The PDK used here is ASAP7 with modified .lib files: the timing, capacitance and power values were changed, while the .lef, .gds and wire RC files are unchanged. All results below are for the modified .lib, and differ from what the original PDK gives.

## src/rtl/result_drain_fifo.sv

```systemverilog
// Row-to-chunk drain buffer: queues COLS-wide result rows and streams them out LANES columns at a time.
// Optional read-side ReLU on every output lane when RESULT_DRAIN_RELU_EN is defined.
module result_drain_fifo #(
    parameter int COLS       = 4,
    parameter int P_BITWIDTH = 32,
    parameter int DEPTH      = 8,
    parameter int LANES      = 2
) (
    input  logic                              clk,
    input  logic                              rst,
    input  logic                              clear,
    input  logic                              in_valid,
    input  logic [COLS*P_BITWIDTH-1:0]        in_data,
    output logic                              out_valid,
    input  logic                              out_ready,
    output logic [LANES*P_BITWIDTH-1:0]       out_data,
    output logic                              out_last,
    output logic [$clog2(DEPTH+1)-1:0]        count,
    output logic                              overflow
);

    localparam int NCH   = COLS / LANES;
    localparam int PTR_W = $clog2(DEPTH);
    localparam int CNT_W = $clog2(DEPTH + 1);
    localparam int K_W   = (NCH > 1) ? $clog2(NCH) : 1;
    localparam int ROW_W = COLS * P_BITWIDTH;

    typedef enum logic {S_EMPTY, S_DRAIN} state_t;

    state_t             state_q, state_d;
    logic [PTR_W-1:0]   wr_ptr_q, wr_ptr_d;
    logic [PTR_W-1:0]   rd_ptr_q, rd_ptr_d;
    logic [CNT_W-1:0]   count_q, count_d;
    logic [K_W-1:0]     k_q, k_d;
    logic               ovf_q, ovf_d;
    logic [ROW_W-1:0]   mem_q [DEPTH];

    logic               chunk_last, xfer, pop, push;
    logic [ROW_W-1:0]   head_row;
    logic signed [P_BITWIDTH-1:0] lane_val;

`ifdef RESULT_DRAIN_RELU_EN
    function automatic logic signed [P_BITWIDTH-1:0] relu(input logic signed [P_BITWIDTH-1:0] v);
        return v[P_BITWIDTH-1] ? '0 : v;
    endfunction
`endif

    assign chunk_last = (k_q == K_W'(NCH - 1));
    assign xfer       = out_valid && out_ready;
    assign pop        = xfer && chunk_last;
    // A full queue still accepts a row when the head row leaves on the same edge.
    assign push       = in_valid && !clear && ((count_q < CNT_W'(DEPTH)) || pop);

    // State register
    always_ff @(posedge clk or posedge rst) begin
        if (rst) begin
            state_q  <= S_EMPTY;
            wr_ptr_q <= '0;
            rd_ptr_q <= '0;
            count_q  <= '0;
            k_q      <= '0;
            ovf_q    <= 1'b0;
        end else begin
            state_q  <= state_d;
            wr_ptr_q <= wr_ptr_d;
            rd_ptr_q <= rd_ptr_d;
            count_q  <= count_d;
            k_q      <= k_d;
            ovf_q    <= ovf_d;
        end
    end

    always_ff @(posedge clk) begin
        if (push) begin
            mem_q[wr_ptr_q] <= in_data;
        end
    end

    // Pointer, occupancy, chunk-index and overflow next state
    always_comb begin
        wr_ptr_d = wr_ptr_q;
        rd_ptr_d = rd_ptr_q;
        count_d  = count_q;
        k_d      = k_q;
        ovf_d    = ovf_q;
        if (clear) begin
            wr_ptr_d = '0;
            rd_ptr_d = '0;
            count_d  = '0;
            k_d      = '0;
            ovf_d    = 1'b0;
        end else begin
            if (xfer) begin
                k_d = chunk_last ? '0 : k_q + 1'b1;
            end
            if (pop) begin
                rd_ptr_d = rd_ptr_q + 1'b1;
            end
            if (push) begin
                wr_ptr_d = wr_ptr_q + 1'b1;
            end
            if (push && !pop) begin
                count_d = count_q + 1'b1;
            end else if (pop && !push) begin
                count_d = count_q - 1'b1;
            end
            if (in_valid && !push) begin
                ovf_d = 1'b1;
            end
        end
    end

    // Next-state logic: DRAIN exactly while rows remain after this edge
    always_comb begin
        state_d = state_q;
        if (clear) begin
            state_d = S_EMPTY;
        end else if (count_d != '0) begin
            state_d = S_DRAIN;
        end else begin
            state_d = S_EMPTY;
        end
    end

    assign head_row = mem_q[rd_ptr_q];

    // Output logic, purely from registered state
    always_comb begin
        out_valid = (state_q == S_DRAIN);
        out_last  = out_valid && chunk_last;
        out_data  = '0;
        lane_val  = '0;
        if (out_valid) begin
            for (int l = 0; l < LANES; l++) begin
                lane_val = head_row[(int'(k_q) * LANES + l) * P_BITWIDTH +: P_BITWIDTH];
`ifdef RESULT_DRAIN_RELU_EN
                out_data[l*P_BITWIDTH +: P_BITWIDTH] = relu(lane_val);
`else
                out_data[l*P_BITWIDTH +: P_BITWIDTH] = lane_val;
`endif
            end
        end
    end

    assign count    = count_q;
    assign overflow = ovf_q;

endmodule

```

## config.mk

```make
export PLATFORM = asap7
export DESIGN_NAME = result_drain_fifo
export DESIGN_NICKNAME = d
export VERILOG_FILES = /design/src/rtl/result_drain_fifo.sv
export SDC_FILE = /design/constraint.sdc
export NUM_CORES = 1
export LEC_CHECK = 0
export ABC_CLOCK_PERIOD_IN_PS = 610
export BUFFER_PORTS_ARGS = -buffer_cell BUFx4_ASAP7_75t_R
export CORE_UTILIZATION = 65
export CORNER = TC
export CTS_CLUSTER_DIAMETER = 30
export DETAILED_ROUTE_END_ITERATION = 8
export PLACE_DENSITY = 0.84
export SYNTH_ARGS = -nofsm -noshare
export SYNTH_HDL_FRONTEND = slang
export SYNTH_SLANG_ARGS = --single-unit
export TC_NLDM_LIB_FILES = /design/modified/asap7sc7p5t_AO_RVT_TT_nldm_211120.lib /design/modified/asap7sc7p5t_INVBUF_RVT_TT_nldm_220122.lib /design/modified/asap7sc7p5t_OA_RVT_TT_nldm_211120.lib /design/modified/asap7sc7p5t_SIMPLE_RVT_TT_nldm_211120.lib /design/modified/asap7sc7p5t_SEQ_RVT_TT_nldm_220123.lib
```

## constraint.sdc

```tcl
# times in ps, capacitances in fF
create_clock -name clk -period 610 [get_ports clk]
set_input_delay 122 -clock clk [delete_from_list [all_inputs] [get_ports clk]]
set_output_delay 122 -clock clk [all_outputs]
set_load 0.5 [all_outputs]
```

## asap7_excerpts/config.mk

```make
# Some lines of asap7/config.mk
# The design's config.mk overrides what is set with ?=.
export DONT_USE_CELLS          = *x1p*_ASAP7* *xp*_ASAP7*
export DONT_USE_CELLS          += SDF* ICG*
export IO_PLACER_H             ?= M4
export IO_PLACER_V             ?= M5
export PLACE_DENSITY ?= 0.60
export MIN_ROUTING_LAYER       ?= M2
export MIN_CLK_ROUTING_LAYER   ?= M4
export MAX_ROUTING_LAYER       ?= M7
```

## asap7_excerpts/tech.lef

```lef
# Some lines of asap7/lef/asap7_tech_1x_201209.lef
LAYER M2
  TYPE ROUTING ;
  DIRECTION HORIZONTAL ;
  WIDTH 0.018 ;
  PITCH 0.045 0.036 ;
END M2
LAYER M3
  TYPE ROUTING ;
  DIRECTION VERTICAL ;
  PITCH 0.036 ;
  WIDTH 0.018 ;
END M3
LAYER M4
  TYPE ROUTING ;
  DIRECTION HORIZONTAL ;
  PITCH 0.048 ;
  WIDTH 0.024 ;
END M4
LAYER M5
  TYPE ROUTING ;
  DIRECTION VERTICAL ;
  PITCH 0.048 ;
  WIDTH 0.024 ;
END M5
LAYER M6
  TYPE ROUTING ;
  DIRECTION HORIZONTAL ;
  PITCH 0.064 ;
  WIDTH 0.032 ;
END M6
LAYER M7
  TYPE ROUTING ;
  DIRECTION VERTICAL ;
  PITCH 0.064 ;
  WIDTH 0.032 ;
  TYPE ROUTING ;
  DIRECTION VERTICAL ;
END M7
# Some lines of asap7/lef/asap7sc7p5t_28_R_1x_220121a.lef
SITE asap7sc7p5t
  CLASS CORE ;
  SIZE 0.054 BY 0.270 ;
END asap7sc7p5t
```

## asap7_excerpts/setRC.tcl

```tcl
# Some lines of asap7/setRC.tcl
# kohm/um and fF/um, for estimates until the routed wires are extracted.
set_layer_rc -layer M2 -resistance 4.62311E-02 -capacitance 1.84542E-01
set_layer_rc -layer M3 -resistance 3.63251E-02 -capacitance 1.53955E-01
set_layer_rc -layer M4 -resistance 2.03083E-02 -capacitance 1.89434E-01
set_layer_rc -layer M5 -resistance 1.93005E-02 -capacitance 1.71593E-01
set_layer_rc -layer M6 -resistance 1.18619E-02 -capacitance 1.76146E-01
set_layer_rc -layer M7 -resistance 1.25311E-02 -capacitance 1.47030E-01
set_wire_rc -signal -resistance 3.23151E-02 -capacitance 1.73323E-01
set_wire_rc -clock -resistance 5.13971E-02 -capacitance 1.44549E-01
```

## asap7_excerpts/modified/cells.lib

```liberty
/* modified .lib: these are not the original PDK's values */
/* Excerpt of the modified library that the flow read. Cells: for some kinds of gate, the type with
   the most instances after synthesis of run 1. It also covers part of the worst setup path after
   synthesis of run 1. Some of that path's arcs have their delay table, with only the index points
   near the path's slews and loads. Of an arc's conditions, only those that set its delay on the
   path are kept. Further tables are examples, with their first few index points only. All files
   have the units and conditions of the first. Other cells, attributes and tables are omitted. */
/* /design/modified/asap7sc7p5t_AO_RVT_TT_nldm_211120.lib (modified) */
library (asap7sc7p5t_AO_RVT_TT_nldm_211120) {
  delay_model : table_lookup;
  capacitive_load_unit (1,ff);
  leakage_power_unit : "1pW";
  time_unit : "1ps";
  voltage_unit : "1V";
  input_threshold_pct_fall : 50;
  input_threshold_pct_rise : 50;
  nom_voltage : 0.7;
  output_threshold_pct_fall : 50;
  output_threshold_pct_rise : 50;
  slew_lower_threshold_pct_fall : 10;
  slew_lower_threshold_pct_rise : 10;
  slew_upper_threshold_pct_fall : 90;
  slew_upper_threshold_pct_rise : 90;
  lu_table_template (delay_template_7x7_x1) {
    variable_1 : input_net_transition;
    variable_2 : total_output_net_capacitance;
  }
  power_lut_template (power_template_7x7_x1) {
    variable_1 : input_transition_time;
    variable_2 : total_output_net_capacitance;
  }
  cell (AO21x1_ASAP7_75t_R) {
    area : 0.08748;
    leakage_power () {
      value : 251.159;
    }
    pin (Y) {
      direction : output;
      function : "(A1 * A2) + (B)";
      max_capacitance : 46.08;
      internal_power () {
        related_pin : "B";
        when : "(!A1 * !A2)";
        rise_power (power_template_7x7_x1) {
          index_1 ("5, 10, 20");
          index_2 ("0.72, 1.44");
          values ( \
            "0.0950077, 0.0988184", \
            "0.0910973, 0.0946928", \
            "0.0872658, 0.0902961" \
          );
        }
      }
    }
    pin (A1) {
      direction : input;
      capacitance : 0.500422;
      rise_capacitance : 0.500422;
      fall_capacitance : 0.492731;
    }
    pin (A2) {
      direction : input;
      capacitance : 0.513018;
      rise_capacitance : 0.513018;
      fall_capacitance : 0.512649;
    }
    pin (B) {
      direction : input;
      capacitance : 0.513663;
      rise_capacitance : 0.508059;
      fall_capacitance : 0.513663;
    }
  }
  cell (AO33x2_ASAP7_75t_R) {
    area : 0.1458;
    pin (Y) {
      direction : output;
      function : "(A1 * A2 * A3) + (B1 * B2 * B3)";
      max_capacitance : 92.16;
      timing () {
        related_pin : "A3";
        timing_sense : positive_unate;
        timing_type : combinational;
        when : "(A1 * A2 * B1 * B2 * !B3)";
        cell_fall (delay_template_7x7_x1) {
          index_1 ("5, 10, 20");
          index_2 ("1.44, 2.88");
          values ( \
            "34.7783, 38.3167", \
            "35.9943, 39.5288", \
            "38.2469, 41.7859" \
          );
        }
      }
    }
    pin (A1) {
      direction : input;
      capacitance : 0.443418;
      rise_capacitance : 0.439028;
      fall_capacitance : 0.443418;
    }
    pin (A2) {
      direction : input;
      capacitance : 0.386069;
      rise_capacitance : 0.386069;
      fall_capacitance : 0.383426;
    }
    pin (A3) {
      direction : input;
      capacitance : 0.415948;
      rise_capacitance : 0.415948;
      fall_capacitance : 0.412866;
    }
    pin (B1) {
      direction : input;
      capacitance : 0.472901;
      rise_capacitance : 0.472569;
      fall_capacitance : 0.472901;
    }
    pin (B2) {
      direction : input;
      capacitance : 0.421099;
      rise_capacitance : 0.421099;
      fall_capacitance : 0.414725;
    }
    pin (B3) {
      direction : input;
      capacitance : 0.440131;
      rise_capacitance : 0.440131;
      fall_capacitance : 0.433142;
    }
  }
}
/* /design/modified/asap7sc7p5t_INVBUF_RVT_TT_nldm_220122.lib (modified) */
library (asap7sc7p5t_INVBUF_RVT_TT_nldm_211120) {
  lu_table_template (delay_template_7x7_x1) {
    variable_1 : input_net_transition;
    variable_2 : total_output_net_capacitance;
  }
  cell (BUFx12f_ASAP7_75t_R) {
    area : 0.26244;
    pin (Y) {
      direction : output;
      function : "A";
      max_capacitance : 368.64;
      timing () {
        related_pin : "A";
        timing_sense : positive_unate;
        timing_type : combinational;
        cell_fall (delay_template_7x7_x1) {
          index_1 ("10, 20");
          index_2 ("5.76, 11.52, 23.04");
          values ( \
            "19.0275, 21.5127, 25.6676", \
            "22.7036, 25.1797, 29.3058" \
          );
        }
      }
    }
    pin (A) {
      direction : input;
      capacitance : 2.13202;
      rise_capacitance : 2.13202;
      fall_capacitance : 2.13068;
    }
  }
  cell (BUFx2_ASAP7_75t_R) {
    area : 0.0729;
    leakage_power () {
      value : 320.601;
    }
    pin (Y) {
      direction : output;
      function : "A";
      max_capacitance : 92.16;
    }
    pin (A) {
      direction : input;
      capacitance : 0.486194;
      rise_capacitance : 0.486194;
      fall_capacitance : 0.486149;
    }
  }
  cell (BUFx3_ASAP7_75t_R) {
    area : 0.08748;
    pin (Y) {
      direction : output;
      function : "A";
      max_capacitance : 92.16;
      timing () {
        related_pin : "A";
        timing_sense : positive_unate;
        timing_type : combinational;
        cell_fall (delay_template_7x7_x1) {
          index_1 ("10, 20");
          index_2 ("2.88, 5.76");
          values ( \
            "21.5947, 25.5398", \
            "25.4482, 29.3714" \
          );
        }
      }
    }
    pin (A) {
      direction : input;
      capacitance : 0.572927;
      rise_capacitance : 0.572927;
      fall_capacitance : 0.572905;
    }
  }
  cell (BUFx6f_ASAP7_75t_R) {
    area : 0.1458;
    pin (Y) {
      direction : output;
      function : "A";
      max_capacitance : 184.32;
      timing () {
        related_pin : "A";
        timing_sense : positive_unate;
        timing_type : combinational;
        cell_fall (delay_template_7x7_x1) {
          index_1 ("10, 20");
          index_2 ("2.88, 5.76, 11.52");
          values ( \
            "18.5701, 20.933, 24.8888", \
            "22.3234, 24.6528, 28.609" \
          );
        }
      }
    }
    pin (A) {
      direction : input;
      capacitance : 1.09461;
      rise_capacitance : 1.09354;
      fall_capacitance : 1.09461;
    }
  }
  cell (INVx1_ASAP7_75t_R) {
    area : 0.04374;
    leakage_power () {
      value : 117.665;
    }
    pin (Y) {
      direction : output;
      function : "!A";
      max_capacitance : 46.08;
      timing () {
        related_pin : "A";
        timing_sense : negative_unate;
        timing_type : combinational;
        cell_rise (delay_template_7x7_x1) {
          index_1 ("5, 10, 20");
          index_2 ("0.72, 1.44, 2.88");
          values ( \
            "4.00615, 5.70792, 9.03379", \
            "5.04563, 6.73722, 10.0415", \
            "6.72406, 8.85579, 12.2755" \
          );
        }
      }
    }
    pin (A) {
      direction : input;
      capacitance : 0.489743;
      rise_capacitance : 0.489743;
      fall_capacitance : 0.489521;
    }
  }
}
/* /design/modified/asap7sc7p5t_OA_RVT_TT_nldm_211120.lib (modified) */
library (asap7sc7p5t_OA_RVT_TT_nldm_211120) {
  lu_table_template (delay_template_7x7_x1) {
    variable_1 : input_net_transition;
    variable_2 : total_output_net_capacitance;
  }
  cell (OA211x2_ASAP7_75t_R) {
    area : 0.11664;
    leakage_power () {
      value : 383.439;
    }
    pin (Y) {
      direction : output;
      function : "(A1 * B * C) + (A2 * B * C)";
      max_capacitance : 92.16;
      timing () {
        related_pin : "A1";
        timing_sense : positive_unate;
        timing_type : combinational;
        cell_fall (delay_template_7x7_x1) {
          index_1 ("10, 20");
          index_2 ("1.44, 2.88, 5.76");
          values ( \
            "34.5489, 38.6774, 45.3502", \
            "37.0086, 41.1589, 47.8558" \
          );
        }
      }
    }
    pin (A1) {
      direction : input;
      capacitance : 0.458806;
      rise_capacitance : 0.454136;
      fall_capacitance : 0.458806;
    }
    pin (A2) {
      direction : input;
      capacitance : 0.485894;
      rise_capacitance : 0.485652;
      fall_capacitance : 0.485894;
    }
    pin (B) {
      direction : input;
      capacitance : 0.370183;
      rise_capacitance : 0.370183;
      fall_capacitance : 0.364296;
    }
    pin (C) {
      direction : input;
      capacitance : 0.380187;
      rise_capacitance : 0.380187;
      fall_capacitance : 0.372105;
    }
  }
}
/* /design/modified/asap7sc7p5t_SIMPLE_RVT_TT_nldm_211120.lib (modified) */
library (asap7sc7p5t_SIMPLE_RVT_TT_nldm_211120) {
  lu_table_template (delay_template_7x7_x1) {
    variable_1 : input_net_transition;
    variable_2 : total_output_net_capacitance;
  }
  power_lut_template (power_template_7x7_x1) {
    variable_1 : input_transition_time;
    variable_2 : total_output_net_capacitance;
  }
  cell (AND2x2_ASAP7_75t_R) {
    area : 0.08748;
    leakage_power () {
      value : 268.117;
    }
    pin (Y) {
      direction : output;
      function : "(A * B)";
      max_capacitance : 92.16;
      timing () {
        related_pin : "A";
        timing_sense : positive_unate;
        timing_type : combinational;
        cell_rise (delay_template_7x7_x1) {
          index_1 ("5, 10, 20");
          index_2 ("1.44, 2.88");
          values ( \
            "19.2292, 22.775", \
            "20.4278, 23.963", \
            "22.7123, 26.2414" \
          );
        }
      }
    }
    pin (A) {
      direction : input;
      capacitance : 0.517159;
      rise_capacitance : 0.517159;
      fall_capacitance : 0.50301;
    }
    pin (B) {
      direction : input;
      capacitance : 0.563165;
      rise_capacitance : 0.562847;
      fall_capacitance : 0.563165;
    }
  }
  cell (NAND2x1_ASAP7_75t_R) {
    area : 0.08748;
    leakage_power () {
      value : 187.945;
    }
    pin (Y) {
      direction : output;
      function : "(!A) + (!B)";
      max_capacitance : 46.08;
      timing () {
        related_pin : "A";
        timing_sense : negative_unate;
        timing_type : combinational;
        cell_rise (delay_template_7x7_x1) {
          index_1 ("5, 10, 20");
          index_2 ("0.72, 1.44");
          values ( \
            "10.7922, 13.875", \
            "12.5762, 15.7602", \
            "16.3807, 19.5047" \
          );
        }
      }
    }
    pin (A) {
      direction : input;
      capacitance : 0.821852;
      rise_capacitance : 0.821852;
      fall_capacitance : 0.791796;
    }
    pin (B) {
      direction : input;
      capacitance : 0.821975;
      rise_capacitance : 0.82074;
      fall_capacitance : 0.821975;
    }
  }
  cell (NOR2x1_ASAP7_75t_R) {
    area : 0.08748;
    leakage_power () {
      value : 193.668;
    }
    pin (Y) {
      direction : output;
      function : "(!A * !B)";
      max_capacitance : 46.08;
      timing () {
        related_pin : "A";
        timing_sense : negative_unate;
        timing_type : combinational;
        cell_rise (delay_template_7x7_x1) {
          index_1 ("5, 10");
          index_2 ("0.72, 1.44, 2.88");
          values ( \
            "7.59685, 9.89336, 14.4175", \
            "8.8276, 11.1422, 15.6899" \
          );
        }
      }
      internal_power () {
        related_pin : "B";
        rise_power (power_template_7x7_x1) {
          index_1 ("5, 10");
          index_2 ("0.72, 1.44");
          values ( \
            "0.355806, 0.36278", \
            "0.344526, 0.355256" \
          );
        }
      }
    }
    pin (A) {
      direction : input;
      capacitance : 0.710966;
      rise_capacitance : 0.684258;
      fall_capacitance : 0.710966;
    }
    pin (B) {
      direction : input;
      capacitance : 0.722198;
      rise_capacitance : 0.722198;
      fall_capacitance : 0.720444;
    }
  }
  cell (OR3x1_ASAP7_75t_R) {
    area : 0.08748;
    leakage_power () {
      value : 164.973;
    }
    pin (Y) {
      direction : output;
      function : "(A) + (B) + (C)";
      max_capacitance : 46.08;
      timing () {
        related_pin : "B";
        timing_sense : positive_unate;
        timing_type : combinational;
        cell_fall (delay_template_7x7_x1) {
          index_1 ("5, 10, 20");
          index_2 ("0.72, 1.44");
          values ( \
            "19.2011, 21.7204", \
            "19.9994, 22.5093", \
            "21.6763, 24.1872" \
          );
        }
      }
    }
    pin (A) {
      direction : input;
      capacitance : 0.532358;
      rise_capacitance : 0.532358;
      fall_capacitance : 0.530471;
    }
    pin (B) {
      direction : input;
      capacitance : 0.497756;
      rise_capacitance : 0.487569;
      fall_capacitance : 0.497756;
    }
    pin (C) {
      direction : input;
      capacitance : 0.498013;
      rise_capacitance : 0.486876;
      fall_capacitance : 0.498013;
    }
  }
  cell (TIEHIx1_ASAP7_75t_R) {
    area : 0.04374;
    leakage_power () {
      value : 1.35032;
    }
    pin (H) {
      direction : output;
      function : "1";
    }
  }
  cell (XNOR2x2_ASAP7_75t_R) {
    area : 0.16038;
    leakage_power () {
      value : 475.439;
    }
    pin (Y) {
      direction : output;
      function : "(A * B) + (!A * !B)";
      max_capacitance : 92.16;
      timing () {
        related_pin : "A";
        timing_sense : positive_unate;
        timing_type : combinational;
        when : "B";
        cell_rise (delay_template_7x7_x1) {
          index_1 ("5, 10, 20");
          index_2 ("1.44, 2.88");
          values ( \
            "23.0144, 26.8985", \
            "24.2279, 28.1114", \
            "26.5906, 30.4612" \
          );
        }
      }
    }
    pin (A) {
      direction : input;
      capacitance : 0.807304;
      rise_capacitance : 0.803766;
      fall_capacitance : 0.807304;
    }
    pin (B) {
      direction : input;
      capacitance : 0.780489;
      rise_capacitance : 0.780489;
      fall_capacitance : 0.693689;
    }
  }
}
/* /design/modified/asap7sc7p5t_SEQ_RVT_TT_nldm_220123.lib (modified) */
library (asap7sc7p5t_SEQ_RVT_TT_nldm_220123) {
  lu_table_template (delay_template_7x7) {
    variable_1 : input_net_transition;
    variable_2 : total_output_net_capacitance;
  }
  power_lut_template (passive_power_template_7x1) {
    variable_1 : input_transition_time;
  }
  cell (DFFASRHQNx1_ASAP7_75t_R) {
    area : 0.37908;
    pin (QN) {
      direction : output;
      function : "IQN";
      max_capacitance : 46.08;
      timing () {
        related_pin : "CLK";
        timing_sense : non_unate;
        timing_type : rising_edge;
        cell_fall (delay_template_7x7) {
          index_1 ("5, 10");
          index_2 ("0.72, 1.44, 2.88");
          values ( \
            "38.1909, 42.4371, 49.0678", \
            "39.4403, 43.6963, 50.3301" \
          );
        }
      }
    }
    pin (CLK) {
      direction : input;
      capacitance : 0.41198;
      rise_capacitance : 0.41198;
      fall_capacitance : 0.410375;
    }
    pin (D) {
      direction : input;
      capacitance : 0.499894;
      rise_capacitance : 0.499894;
      fall_capacitance : 0.497292;
    }
    pin (RESETN) {
      direction : input;
      capacitance : 0.658413;
      rise_capacitance : 0.658413;
      fall_capacitance : 0.656218;
    }
    pin (SETN) {
      direction : input;
      capacitance : 0.960711;
      rise_capacitance : 0.958744;
      fall_capacitance : 0.960711;
    }
    ff (IQN,IQNN) {
      clear : "!SETN";
      clocked_on : "CLK";
      next_state : "!D";
      preset : "!RESETN";
    }
  }
  cell (DFFHQNx1_ASAP7_75t_R) {
    area : 0.2916;
    leakage_power () {
      value : 287.171;
    }
    pin (QN) {
      direction : output;
      function : "IQN";
      max_capacitance : 46.08;
    }
    pin (CLK) {
      direction : input;
      capacitance : 0.422515;
      rise_capacitance : 0.422276;
      fall_capacitance : 0.422515;
      internal_power () {
        when : "(!D * !QN)";
        fall_power (passive_power_template_7x1) {
          index_1 ("5, 10, 20");
          values ( \
            "0.677128, 0.673078, 0.666117" \
          );
        }
      }
    }
    pin (D) {
      direction : input;
      capacitance : 0.497352;
      rise_capacitance : 0.497352;
      fall_capacitance : 0.494578;
    }
    ff (IQN,IQNN) {
      clocked_on : "CLK";
      next_state : "!D";
    }
  }
}
```

(results with the modified .lib)
======== Yosys cells after proc, flatten, opt, wreduce, memory -nomap -nowiden ========
Memory sizes are Yosys's and may differ from the RTL's.
Index checks and enable logic that the tools add are counted.
storage, ports and cells
  RAM bits ................................ 1024
  bits in registers ....................... 13
  input bits .............................. 133
  output and inout port bits .............. 71
  memories kept ........................... 1
  word-level logic and storage cells ...... 50
operators by class
  multiplexer cells ....................... 17
  magnitude comparators ................... 1
  reduce and logical (&&, ||, !) cells .... 17
  shift-type cells ........................ 2
  $add $sub $neg .......................... 6
memories
  memory  words  width  read ports  clocked after Yosys merged registers in  write ports  line  RTL
  mem_q   8      128    1           0                                        1            36    logic [ROW_W-1:0] mem_q [DEPTH];
operator list
  cell                                                                 number
  128-bit by 8-bit indexed part select with 32-bit output              1
  128-bit by 9-bit indexed part select with 32-bit output              1
  64-bit 2-to-1 mux                                                    1
  3-bit 2-to-1 mux                                                     4
  4-bit 2-to-1 mux                                                     3
  1-bit 2-to-1 mux                                                     9
  1-bit logical AND                                                    8
  2-bit nonzero test                                                   4
  3-bit by 1-bit adder with 3-bit output (second input constant)       2
  4-bit by 1-bit adder with 4-bit output (second input constant)       1
  4-bit < comparator (second input constant)                           1
  4-bit nonzero test                                                   1
  4-bit by 1-bit subtractor with 4-bit output (second input constant)  1
  2-bit by 1-bit adder with 3-bit output (second input constant)       1
  1-bit logical NOT                                                    3
  1-bit adder (second input constant)                                  1
  1-bit logical OR                                                     1

======== Logic depth before layout (Yosys ltp) ========
Gate-level depths: netlist of run 1.
  depth in word-level cells ............... 12
  depth in mapped cells ................... 9
  mapped depth without buffers ............ 5

======== Least setup slack after synthesis of run 1 ========
OpenSTA, ideal clock, no wires.
  kind .................................... register -> output
  from .................................... reg rd_ptr_q[0]
  to ...................................... out out_data[60]
  arrival ................................. 236.5 ps
  cell stages (with the launch flop) ...... 9
  setup slack ............................. 251.5 ps
  buffers on the path ..................... 5
  data required time ...................... 488.0 ps
  cell sequence ........................... DFFASRHQNx1 -> BUFx6f -> BUFx12f -> BUFx6f -> BUFx3 -> OA211x2 -> OR3x1 -> AO33x2 -> BUFx6f
on the way
  word-level cells in the longest chain between the ends .. 3
RTL lines
  item                                                     line  RTL
  start: declaration                                       32    logic [PTR_W-1:0] rd_ptr_q, rd_ptr_d;
  start signal: assignment                                 66    rd_ptr_q <= rd_ptr_d;
  memory read 8 x 128 bit                                  --
  128-bit by 9-bit indexed part select with 32-bit output  135   lane_val = head_row[(int'(k_q) * LANES + l) * P_BITWIDTH +: P_BITWIDTH];
  64-bit 2-to-1 mux                                        133   if (out_valid) begin
  end: declaration                                         16    output logic [LANES*P_BITWIDTH-1:0] out_data,
No other way between the ends.

======== Worst setup path in the final report of run 1 ========
  from .................................... reg rd_ptr_q[0]
  to ...................................... out out_data[2]
on the way
  word-level cells in the longest chain between the ends .. 3
RTL lines
  item                                                     line
  memory read 8 x 128 bit                                  --
  128-bit by 8-bit indexed part select with 32-bit output  135
  64-bit 2-to-1 mux                                        133
No other way between the ends.

======== Cells and area after synthesis of run 1, for the excerpt's cell types ========
cells by type
  cell              number  area (um^2)
  AO21x1            1193    104.364
  NOR2x1            1028    89.929
  DFFHQNx1          1024    298.598
  INVx1             366     16.009
  NAND2x1           355     31.055
  OA211x2           350     40.824
  BUFx2             185     13.486
  OR3x1             172     15.047
  AND2x2            169     14.784
  BUFx3             162     14.172
  BUFx6f            135     19.683
  AO33x2            51      7.436
  DFFASRHQNx1       13      4.928
  XNOR2x2           4       0.642
  BUFx12f           1       0.262
  TIEHIx1           1       0.044
  other types (19)  253     29.029
  total             5462    700.292

======== Slew, load and delay along the worst setup path after synthesis of run 1 ========
OpenSTA, ideal clock, no wires.
launch
  kind .................................... register -> output
  clock arrival at the launching flip-flop .. 0.0 ps
arc by arc
  cell         pins       edges         slew at the input (ps)  output load (fF)  cell delay (ps)
  DFFASRHQNx1  CLK -> QN  rise -> fall  0.0                     1.09              39.1
  BUFx6f       A -> Y     fall -> fall  18.0                    7.30              25.0
  BUFx12f      A -> Y     fall -> fall  13.7                    9.45              22.0
  BUFx6f       A -> Y     fall -> fall  11.5                    5.64              21.4
  BUFx3        A -> Y     fall -> fall  11.7                    4.59              24.6
  OA211x2      A1 -> Y    fall -> fall  15.7                    0.50              33.2
  OR3x1        B -> Y     fall -> fall  13.0                    0.41              19.4
  AO33x2       A3 -> Y    fall -> fall  7.0                     1.09              34.4
  BUFx6f       A -> Y     fall -> fall  11.9                    0.50              17.3
end of the path
  arrival ................................. 236.5 ps
  data required time ...................... 488.0 ps
  setup slack ............................. 251.5 ps

(results with the modified .lib)
==> Flow_metrics.wiki, run 1 <==
{| class="wikitable"
! Metric !! Value
|-
| Run status || complete, no violations
|-
| Reg-to-reg critical path endpoint || mem_q[7][106]$_DFFE_PP_
|-
| Share of the yosys chip area belonging to registers || 0.4334
|-
| Path type of the worst setup path || flop to output port
|-
| Cell Count Post-Placement || 5,587
|-
| Clock-pin transition on the worst setup and hold timing paths || 18 ps
|-
| Final number of max-transition violations || 0
|-
| Ratio of final minimum period to clock period || 0.9853
|-
| Final setup TNS || 0 ps
|-
| Clock Tree Buf Depth || 3
|-
| Post-cts sizing count || 0
|-
| Remaining DRCs || 0
|-
| Classification of the worst-slack hold path || input port to asynchronous set/reset pin
|-
| Kind of start point of the critical path || flop
|-
| Static power due to leakage || 1238 nW
|-
| Design Power || 6.234 mW
|-
| Fin cells || 5,687
|-
| Critical Path Max Stage Delay || 72 ps
|-
| Iter 0 DRT Violations || 1,115
|-
| Number of clock buffers inserted by TritonCTS || 54
|-
| Critical Path, Cell by Cell || BUFx6f -> BUFx6f -> OA211x2 -> OR3x1 -> AO33x2 -> BUFx4
|-
| Starting utilization of the core area || 0.6540
|-
| Net total in the final layout || 5,473
|-
| Ant diodes || 0
|-
| Die width || 34.82 um
|-
| Die height || 34.82 um
|-
| Worst Path Required || 488 ps
|-
| Number of cells produced by synthesis || 5,462
|-
| Residual overflow from global routing || 0
|-
| Final worst clock skew || 10.59 ps
|-
| Worst R2R Setup Slack || 183 ps
|-
| Largest net degree at the start of global routing || 96
|-
| Least-Margin Pin Slew || 269.3 ps
|-
| I/O Pins || 204
|-
| Setup slack at placement || 142.5 ps
|-
| Number of hold buffers added after cts || 0
|-
| Power density of the placed cells || 8701 nW/um^2
|-
| Kind of capture point of the worst setup path || output port
|-
| Async set-reset flop share out of synthesis || 0.01254
|-
| Most repeated library cell on the critical path || BUFx6f_ASAP7_75t_R
|-
| Dominant register cell in the synthesized netlist || DFFHQNx1_ASAP7_75t_R
|-
| Root buffer selected by CTS || BUFx8_ASAP7_75t_R
|-
| Hold violation count in the final report || 0
|-
| Share of layout cells above drive strength 1 || 0.2045
|-
| Flip-flop and latch count after synthesis || 1,037
|-
| Area contributors post-synth || DFFHQNx1_ASAP7_75t_R (43%), AO21x1_ASAP7_75t_R (15%), NOR2x1_ASAP7_75t_R (13%)
|-
| End of the critical path || out_data[2]
|-
| Layout overhead on the synthesized area || 2.315%
|-
| Placement Rows || 121
|-
| R2R depth || 6
|-
| Initial DRT Pass Iterations || 5
|-
| Via count of the first global-routing pass || 40,770
|-
| Highest fanout seen on the critical path || 89
|-
| Remaining antenna violation count || 0
|-
| Final cell area excluding filler cells || 716.5 um^2
|-
| Max-cap violation count || 0
|-
| Number of levels the H-tree was split into || 2
|-
| Start of the worst register-to-register path || chunk_last$_DFFE_PP0P_
|-
| Combined global-route utilization of all metal layers || 0.1401
|-
| Setup ws final || 8.965 ps
|-
| Relative max-transition margin || 0.1583
|-
| Most frequent cell after synthesis || AO21x1_ASAP7_75t_R
|-
| Worst Path Arrival || 479 ps
|-
| Area after DPL || 693.1 um^2
|-
| Std-Cell Core Area || 1071 um^2
|-
| Estimated wirelength of the detail-placed design || 9.188 mm
|-
| Number of warning messages in the yosys log || 1
|-
| Die ar. || 1213 um^2
|-
| Min Tclk post-route || 601.0 ps
|-
| Setup Fix Bufs, Post-CTS || 0
|-
| Max Clk Rate || 1664 MHz
|-
| Vias || 45,430
|-
| Global-route wire length before repair || 22.07 mm
|-
| Final setup vio count || 0
|-
| Synthesized area per cell || 0.1282 um^2
|-
| Cell Area, Synth || 700.3 um^2
|-
| Count of cell types in the netlist || 35
|-
| Worst setup path startpoint || rd_ptr_q[0]$_DFFE_PP0P_
|-
| Cell accounting for the most synthesized area || DFFHQNx1_ASAP7_75t_R
|-
| RSZ-0062 raised after global routing || false
|-
| Number of sinks driven by the clock tree || 1,037
|-
| Top cells by instance count after synthesis || AO21x1_ASAP7_75t_R (1,193), NOR2x1_ASAP7_75t_R (1,028), DFFHQNx1_ASAP7_75t_R (1,024), INVx1_ASAP7_75t_R (366), NAND2x1_ASAP7_75t_R (355)
|-
| Post-DR vias/cell || 7.988
|-
| Post-synth top area share || 0.4264
|-
| Final GP Congestion || 0.5699
|-
| Filler cells || 5,340
|-
| TritonCTS clock tree || built
|-
| Routed wire length per instance || 2.561 um
|-
| Critical-path cell with the highest stage delay || OA211x2_ASAP7_75t_R
|-
| Detailed-route wire length || 14.57 mm
|-
| Clock Latency Late Sink || 111 ps
|-
| Buffers added on ports || 203
|-
| Maximum VDD drop || 6.183 mV
|}
[stage by stage]
step                        util  hold WS, ps
after floorplan                -        48.40
after global placement    0.6473        49.84
after detailed placement  0.6473        49.80
after CTS                 0.6691        27.31
after global routing      0.6691        27.42
final                     0.6691        35.87
[area by class of cell]
class	count	area, um^2	area share
flip-flops and latches	1037	303.5	0.4236
tie cells	13	0.5686	0.0007936
repair buffers	319	34.07	0.04756
clock buffers	75	21.10	0.02944
well taps	303	8.835	0.01233
inverters	367	16.11	0.02249
clock inverters	25	2.260	0.003154
multi-input cells	3548	330.0	0.4606
[state kept, by name, indices dropped and copies added, names as in the netlist]
name        count
overflow        1
mem_q        1024
count           4
chunk_last      1
rd_ptr_q        3
wr_ptr_q        3
out_valid       1
[cell families after synthesis]
family                 count (synthesis)  synth area share
flip-flops                          1037            0.4334
other                                  1        0.00006246
XOR/XNOR                               4         0.0009161
buffers and inverters                876           0.09523
AO/OA/AOI/OAI                       1796            0.2499
AND/OR/NAND/NOR                     1748            0.2204
[metal layers]
layer  wire (um)  track usage  part of all wire  up-vias
M5           479      0.03187             0.033        4
M6             8            0           0.00055        0
M1             -            -                 -    17840
M7             0            0                 0        -
M2          4941       0.3122              0.34    24540
M3          7489       0.3062              0.51     2786
M4          1646      0.02950              0.11      256
[worst min path at each step]
stage                         endpoint  cells past startpoint  slack, ps
3_3_place_gp    mem_q[5][21]$_DFFE_PP_                      2         50
6_report            count[3]$_DFF_PP0_                      2         36
3_5_place_dp    mem_q[7][91]$_DFFE_PP_                      2         50
2_1_floorplan  mem_q[3][117]$_DFFE_PP_                      2         48
4_1_cts             count[3]$_DFF_PP0_                      2         27
5_1_grt             count[2]$_DFF_PP0_                      2         27
[cell usage in the layout, fill, tap and decap left out, types with 94 or more instances in the layout]
cell                  Yosys  layout
NOR2x1_ASAP7_75t_R     1028    1028
BUFx4_ASAP7_75t_R         1     203
AND2x2_ASAP7_75t_R      169     169
OA211x2_ASAP7_75t_R     350     350
DFFHQNx1_ASAP7_75t_R   1024    1024
AO21x1_ASAP7_75t_R     1193    1193
INVx1_ASAP7_75t_R       366     364
OA21x2_ASAP7_75t_R       94      94
NAND2x1_ASAP7_75t_R     355     355
OR3x1_ASAP7_75t_R       172     172
[power breakdown]
part           internal (mW)  leakage (nW)  switching, mW  total [mW]
registers               3.12           285          0.225        3.34
logic                  0.844           871          0.410        1.26
clock network          0.989          82.9          0.648        1.64
total                   4.95          1240           1.28        6.23
[worst max-delay path: cells and delay by family (launching register included)]
| kind | cells | cell delay (ps) |
|---|---|---|
| AOI/OAI and AO/OA | 2 | 106 |
| DFF | 1 | 58 |
| and+or+nand+nor | 1 | 21 |
| buffers and inverters | 3 | 100 |
(Power assumes the default switching activity.)
==> run 2, diff against run 1 <==
BUFFER_PORTS_ARGS = -buffer_cell BUFx2_ASAP7_75t_R   (was -buffer_cell BUFx4_ASAP7_75t_R)
(results with the modified .lib)
==> run 2 against run 1 <==
Total power shrank 0.69%. Worst setup slack gained 8.2 ps. Utilization shrank 0.48 points. Count of clock-buffer cells in the layout grew 10. Sequential power is essentially flat. Flip-flop and latch count is the same. Routed wire length grew 0.56%. Register-to-register slack gained 34 ps. Critical path type unchanged. Largest cell class unchanged.
==> Flow_metrics.wiki, run 2 (synthesized netlist as in run 1, its figures left out) <==
{| class="wikitable"
! Metric !! Value
|-
| Run status || complete, no violations
|-
| Number of clock buffers inserted by TritonCTS || 55 (+1.9%)
|-
| Flip-flop count of the largest register after layout || 1,024 (unchanged)
|-
| Post-cts sizing count || 0 (unchanged)
|-
| Largest net degree at the start of global routing || 124 (+29%)
|-
| Most flop-heavy register || mem_q
|-
| Initial DRT Pass Iterations || 4 (-1)
|-
| Global-route wire length before repair || 22.16 mm (+0.43%)
|-
| Power density of the placed cells || 8703 nW/um^2 (about the same)
|-
| Most used cells in the layout excluding fill and tap cells || AO21x1_ASAP7_75t_R (1,193), NOR2x1_ASAP7_75t_R (1,028), DFFHQNx1_ASAP7_75t_R (1,024)
|-
| Final setup TNS || 0 ps (unchanged)
|-
| Hold violation count in the final report || 0 (unchanged)
|-
| Relative max-transition margin || 0.2575 (+0.09920)
|-
| Final GP Congestion || 0.5736 (+0.65%)
|-
| Classification of the worst-slack hold path || input port to asynchronous set/reset pin
|-
| Design Power || 6.192 mW (-0.69%)
|-
| Number of sinks driven by the clock tree || 1,037 (unchanged)
|-
| Critical-path cell with the highest stage delay || DFFASRHQNx1_ASAP7_75t_R
|-
| Buffers added on ports || 203 (unchanged)
|-
| Detailed-route wire length || 14.65 mm (+0.56%)
|-
| Worst R2R Setup Slack || 216 ps (+34 ps)
|-
| Iter 0 DRT Violations || 1,147 (+2.9%)
|-
| Die height || 34.82 um (unchanged)
|-
| Highest fanout seen on the critical path || 80 (-10%)
|-
| Final core utilization || 0.6643 (-0.004752)
|-
| Via count of the first global-routing pass || 40,680 (-0.23%)
|-
| Placement Rows || 121 (unchanged)
|-
| RSZ-0062 raised after global routing || false
|-
| I/O Pins || 204 (unchanged)
|-
| Ratio of final minimum period to clock period || 0.9719 (-0.01343)
|-
| Share of layout cells above drive strength 1 || 0.2048 (+0.0002954)
|-
| Starting utilization of the core area || 0.6540 (unchanged)
|-
| Path type of the worst setup path || flop to output port
|-
| Static power due to leakage || 1214 nW (-2.0%)
|-
| Net total in the final layout || 5,476 (+0.055%)
|-
| Worst Path Arrival || 471 ps (-8 ps)
|-
| Maximum VDD drop || 5.929 mV (-4.1%)
|-
| Final setup vio count || 0 (unchanged)
|-
| Start of the worst register-to-register path || out_valid$_DFF_PP0_
|-
| Critical Path, Cell by Cell || BUFx6f -> BUFx16f -> AND2x2 -> AO21x1 -> OA21x2 -> OAI21x1 -> AO33x2 -> BUFx2
|-
| Clock Latency Late Sink || 113 ps (+2 ps)
|-
| Kind of start point of the critical path || flop
|-
| Final number of max-transition violations || 0 (unchanged)
|-
| Root buffer selected by CTS || BUFx8_ASAP7_75t_R
|-
| Kind of capture point of the worst setup path || output port
|-
| Post-DR vias/cell || 8.034 (+0.59%)
|-
| Remaining antenna violation count || 0 (unchanged)
|-
| Worst setup path startpoint || rd_ptr_q[0]$_DFFE_PP0P_
|-
| Least-Margin Pin Slew || 237.6 ps (-31.74 ps)
|-
| Combined global-route utilization of all metal layers || 0.1404 (+0.0003109)
|-
| Residual overflow from global routing || 0 (unchanged)
|-
| End of the critical path || out_data[0]
|-
| Final worst clock skew || 12.63 ps (+2.039 ps)
|-
| Min Tclk post-route || 592.8 ps (-8.194 ps)
|-
| Max Clk Rate || 1687 MHz (+1.4%)
|-
| M3 WL || 7.410 mm (-1.1%)
|-
| Remaining DRCs || 0 (unchanged)
|-
| R2R depth || 6 (unchanged)
|-
| Number of levels the H-tree was split into || 2 (unchanged)
|-
| Wire length on M4 || 1.698 mm (+3.2%)
|-
| Std-Cell Core Area || 1071 um^2 (unchanged)
|-
| Max-cap violation count || 0 (unchanged)
|-
| Number of hold buffers added after cts || 0 (unchanged)
|-
| TritonCTS clock tree || built
|-
| Clock Tree Buf Depth || 3 (unchanged)
|-
| Estimated wirelength of the detail-placed design || 9.231 mm (+0.47%)
|-
| Reg-to-reg critical path endpoint || mem_q[4][2]$_DFFE_PP_
|-
| Ant diodes || 0 (unchanged)
|-
| Worst Path Required || 488 ps (about the same)
|-
| Clock-pin transition on the worst setup and hold timing paths || 17 ps (about the same)
|-
| Die ar. || 1213 um^2 (unchanged)
|-
| Vias || 45,710 (+0.62%)
|-
| Wire length on M2 || 4.979 mm (+0.77%)
|-
| Routed wire length per instance || 2.575 um (+0.53%)
|-
| Layout overhead on the synthesized area || 1.589%
|-
| Setup Fix Bufs, Post-CTS || 0 (unchanged)
|-
| Most common cell after layout, fill and taps aside || AO21x1_ASAP7_75t_R
|-
| Die width || 34.82 um (unchanged)
|-
| Critical Path Max Stage Delay || 64 ps (-8 ps)
|}
[run 2: cell type report]
cell class / count / area [um^2]
fillers: 5378 / 359.4
flip-flops and latches: 1037 / 303.5
well taps: 303 / 8.835
clock buffers: 85 / 21.02
clock inverters: 15 / 2.056
multi-input cells: 3548 / 330.0
tie cells: 13 / 0.5686
inverters: 367 / 16.11
repair buffers: 321 / 29.26
[run 2: through the flow]
stage	worst slack (ps)	cell area (um^2)	hold slack [ps]	cells
finish	17.16	711.4	26.89	5689
global route	9.662	711.4	17.13	5689
detailed placement	142.8	687.7	49.82	5587
global placement	146.1	687.7	49.87	5587
floorplan	251.5	700.8	48.40	5474
CTS	32.25	710.8	18.93	5687
[run 2: critical path: cells and delay by family (launching register included)]
family,cells,cell delay [ps]
buffers and inverters,3,110
AO/OA/AOI/OAI,4,86
AND/OR/NAND/NOR,1,45
flip-flops,1,64
[run 2: report_power, final]
part	internal (mW)	leakage, nW	switching [mW]
registers	3.12	285	0.225
clock network	0.964	79.8	0.650
logic	0.821	849	0.413
[run 2: how the worst min path moves through the flow]
stage | to | slack (ps)
finish | count[1]$_DFF_PP0_ | 27
global route | count[1]$_DFF_PP0_ | 17
CTS | count[1]$_DFF_PP0_ | 19
detailed placement | mem_q[3][117]$_DFFE_PP_ | 50
global placement | mem_q[1][21]$_DFFE_PP_ | 50
floorplan | mem_q[3][117]$_DFFE_PP_ | 48
[run 2: per-layer routing]
metal	share of wire	track usage
M5	0.038	0.03728
M3	0.51	0.3022
M2	0.34	0.3138
M4	0.12	0.02956
M6	0	0
M7	0	0
==> run 3, diff against run 2 <==
CTS_BUF_LIST = BUFx8_ASAP7_75t_R   (was not set)
CTS_CLUSTER_SIZE = 40   (was not set)
(results with the modified .lib)
==> run 3 against run 2 <==
Register-to-register slack improved by 6 ps. Total power is 15% lower. Largest power group unchanged. Cell count down 1.2%. Clock power is 54% lower. Via count down 0.60%. Critical path depth did not move. Cell area down 2.5%. Largest cell class unchanged.
==> Flow_metrics.wiki, run 3 (synthesized netlist as in run 1, its figures left out) <==
{| class="wikitable"
! Metric !! Value
|-
| Run status || complete, no violations
|-
| Max Clk Rate || 1713 MHz (+1.5%)
|-
| Layout overhead on the synthesized area || -0.9536%
|-
| Largest net degree at the start of global routing || 124 (unchanged)
|-
| Die width || 34.82 um (unchanged)
|-
| Hold violation count in the final report || 0 (unchanged)
|-
| Start of the worst register-to-register path || out_valid$_DFF_PP0_
|-
| Fin cells || 5,622 (-1.2%)
|-
| Post-cts sizing count || 0 (unchanged)
|-
| Maximum VDD drop || 5.896 mV (-0.56%)
|-
| Worst setup path startpoint || rd_ptr_q[0]$_DFFE_PP0P_
|-
| Clock-pin transition on the worst setup and hold timing paths || 38 ps (+21 ps)
|-
| Die ar. || 1213 um^2 (unchanged)
|-
| Worst Path Arrival || 462 ps (-9 ps)
|-
| Number of clock buffers inserted by TritonCTS || 29 (-47%)
|-
| Die height || 34.82 um (unchanged)
|-
| Number of hold buffers added after cts || 0 (unchanged)
|-
| Share of layout cells above drive strength 1 || 0.1942 (-0.01058)
|-
| Routed wire length per instance || 2.568 um (-0.25%)
|-
| Kind of start point of the critical path || flop
|-
| Final setup vio count || 0 (unchanged)
|-
| Final number of max-transition violations || 0 (unchanged)
|-
| Ratio of final minimum period to clock period || 0.9571 (-0.01474)
|-
| Via count of the first global-routing pass || 40,170 (-1.2%)
|-
| Number of levels the H-tree was split into || 1 (-1)
|-
| Estimated wirelength of the detail-placed design || 9.231 mm (unchanged)
|-
| Final GP Congestion || 0.5736 (unchanged)
|-
| Setup Fix Bufs, Post-CTS || 0 (unchanged)
|-
| Ant diodes || 0 (unchanged)
|-
| Global-route wire length before repair || 21.87 mm (-1.3%)
|-
| Initial DRT Pass Iterations || 4 (unchanged)
|-
| Final setup TNS || 0 ps (unchanged)
|-
| Root buffer selected by CTS || BUFx8_ASAP7_75t_R
|-
| Least-Margin Pin Slew || 228.5 ps (-9.072 ps)
|-
| R2R depth || 6 (unchanged)
|-
| Critical Path Max Stage Delay || 68 ps (+4 ps)
|-
| TritonCTS clock tree || built
|-
| Worst Path Required || 488 ps (about the same)
|-
| Cell Count Post-Placement || 5,587 (unchanged)
|-
| Classification of the worst-slack hold path || input port to asynchronous set/reset pin
|-
| Max-cap violation count || 0 (unchanged)
|-
| Remaining DRCs || 0 (unchanged)
|-
| RSZ-0062 raised after global routing || false
|-
| Number of sinks driven by the clock tree || 1,037 (unchanged)
|-
| Starting utilization of the core area || 0.6540 (unchanged)
|-
| Combined global-route utilization of all metal layers || 0.1378 (-0.002624)
|-
| Vias || 45,440 (-0.60%)
|-
| Post-DR vias/cell || 8.082 (+0.59%)
|-
| Iter 0 DRT Violations || 1,155 (+0.70%)
|-
| Worst R2R Setup Slack || 223 ps (+6 ps)
|-
| Critical-path cell with the highest stage delay || DFFASRHQNx1_ASAP7_75t_R
|-
| Critical Path, Cell by Cell || BUFx6f -> BUFx16f -> AND2x2 -> AO21x1 -> OA21x2 -> OAI21x1 -> AO33x2 -> BUFx2
|-
| Min Tclk post-route || 583.9 ps (-8.990 ps)
|-
| Most common cell after layout, fill and taps aside || AO21x1_ASAP7_75t_R
|-
| Most used cells in the layout excluding fill and tap cells || AO21x1_ASAP7_75t_R (1,193), NOR2x1_ASAP7_75t_R (1,028), DFFHQNx1_ASAP7_75t_R (1,024)
|-
| Static power due to leakage || 1151 nW (-5.2%)
|-
| Kind of capture point of the worst setup path || output port
|-
| Clock Latency Late Sink || 105 ps (-8 ps)
|-
| Remaining antenna violation count || 0 (unchanged)
|-
| Clock Tree Buf Depth || 3 (unchanged)
|-
| Flip-flop count of the largest register after layout || 1,024 (unchanged)
|-
| Net total in the final layout || 5,450 (-0.47%)
|-
| Reg-to-reg critical path endpoint || mem_q[4][2]$_DFFE_PP_
|-
| Relative max-transition margin || 0.2859 (+0.02835)
|-
| Path type of the worst setup path || flop to output port
|-
| I/O Pins || 204 (unchanged)
|-
| Placement Rows || 121 (unchanged)
|-
| Most flop-heavy register || mem_q
|-
| Power density of the placed cells || 7631 nW/um^2 (-12%)
|-
| Buffers added on ports || 203 (unchanged)
|-
| Detailed-route wire length || 14.44 mm (-1.4%)
|-
| Final worst clock skew || 7.175 ps (-5.453 ps)
|-
| Std-Cell Core Area || 1071 um^2 (unchanged)
|-
| Highest fanout seen on the critical path || 81 (+1.3%)
|-
| Residual overflow from global routing || 0 (unchanged)
|}
==> run 3: routing by layer <==
layer / GRT usage / vias to the layer above / wire length (um)
M4: 0.02518 / 210 / 1548
M3: 0.3003 / 2728 / 7360
M5: 0.03148 / 4 / 514
M2: 0.3116 / 24740 / 5012
M7: 0 / - / 0
M1: - / 17750 / -
M6: 0 / 0 / 2
==> run 3: through the flow <==
step / hold slack, ps / total power [mW] / instance area, um^2 / util / setup slack (ps)
after floorplan: 48.40 / 4.540 / 700.8 / - / 251.5
after global placement: 49.87 / 4.630 / 687.7 / 0.6422 / 146.1
after detailed placement: 49.82 / 4.649 / 687.7 / 0.6422 / 142.8
after CTS: 23.69 / 5.287 / 693.0 / 0.6471 / 37.90
after global routing: 23.93 / 5.410 / 693.6 / 0.6477 / 6.388
final: 30.29 / 5.293 / 693.6 / 0.6477 / 26.15
==> run 3: layout make-up <==
| type | count | area, um^2 |
|---|---|---|
| Fill cell | 5514 | 377.2 |
| Clock buffer | 29 | 5.074 |
| Multi-Input combinational cell | 3548 | 330.0 |
| Tap cell | 303 | 8.835 |
| Sequential cell | 1037 | 303.5 |
| Timing Repair Buffer | 321 | 29.26 |
| Inverter | 367 | 16.11 |
| Tie cell | 13 | 0.5686 |
| Clock inverter | 4 | 0.2041 |
==> run 3: power by group <==
| group | switching, mW | internal (mW) |
|---|---|---|
| logic | 0.412 | 0.821 |
| clock network | 0.518 | 0.225 |
| registers | 0.225 | 3.09 |
==> run 3: how the worst max path moves through the flow <==
stage	to	slack [ps]	depth (start not counted)
finish	out_data[0]	26	8
global route	out_data[0]	6	8
CTS	out_data[60]	38	7
detailed placement	mem_q[4][50]$_DFFE_PP_	143	6
global placement	mem_q[4][26]$_DFFE_PP_	146	7
floorplan	out_data[60]	252	8
==> run 3: worst max-delay path: cells and delay by family (launching register included) <==
family,cells,cell delay (ps)
buffers and inverters,3,109
flip-flops,1,68
AND/OR/NAND/NOR,1,43
AO/OA/AOI/OAI,4,86
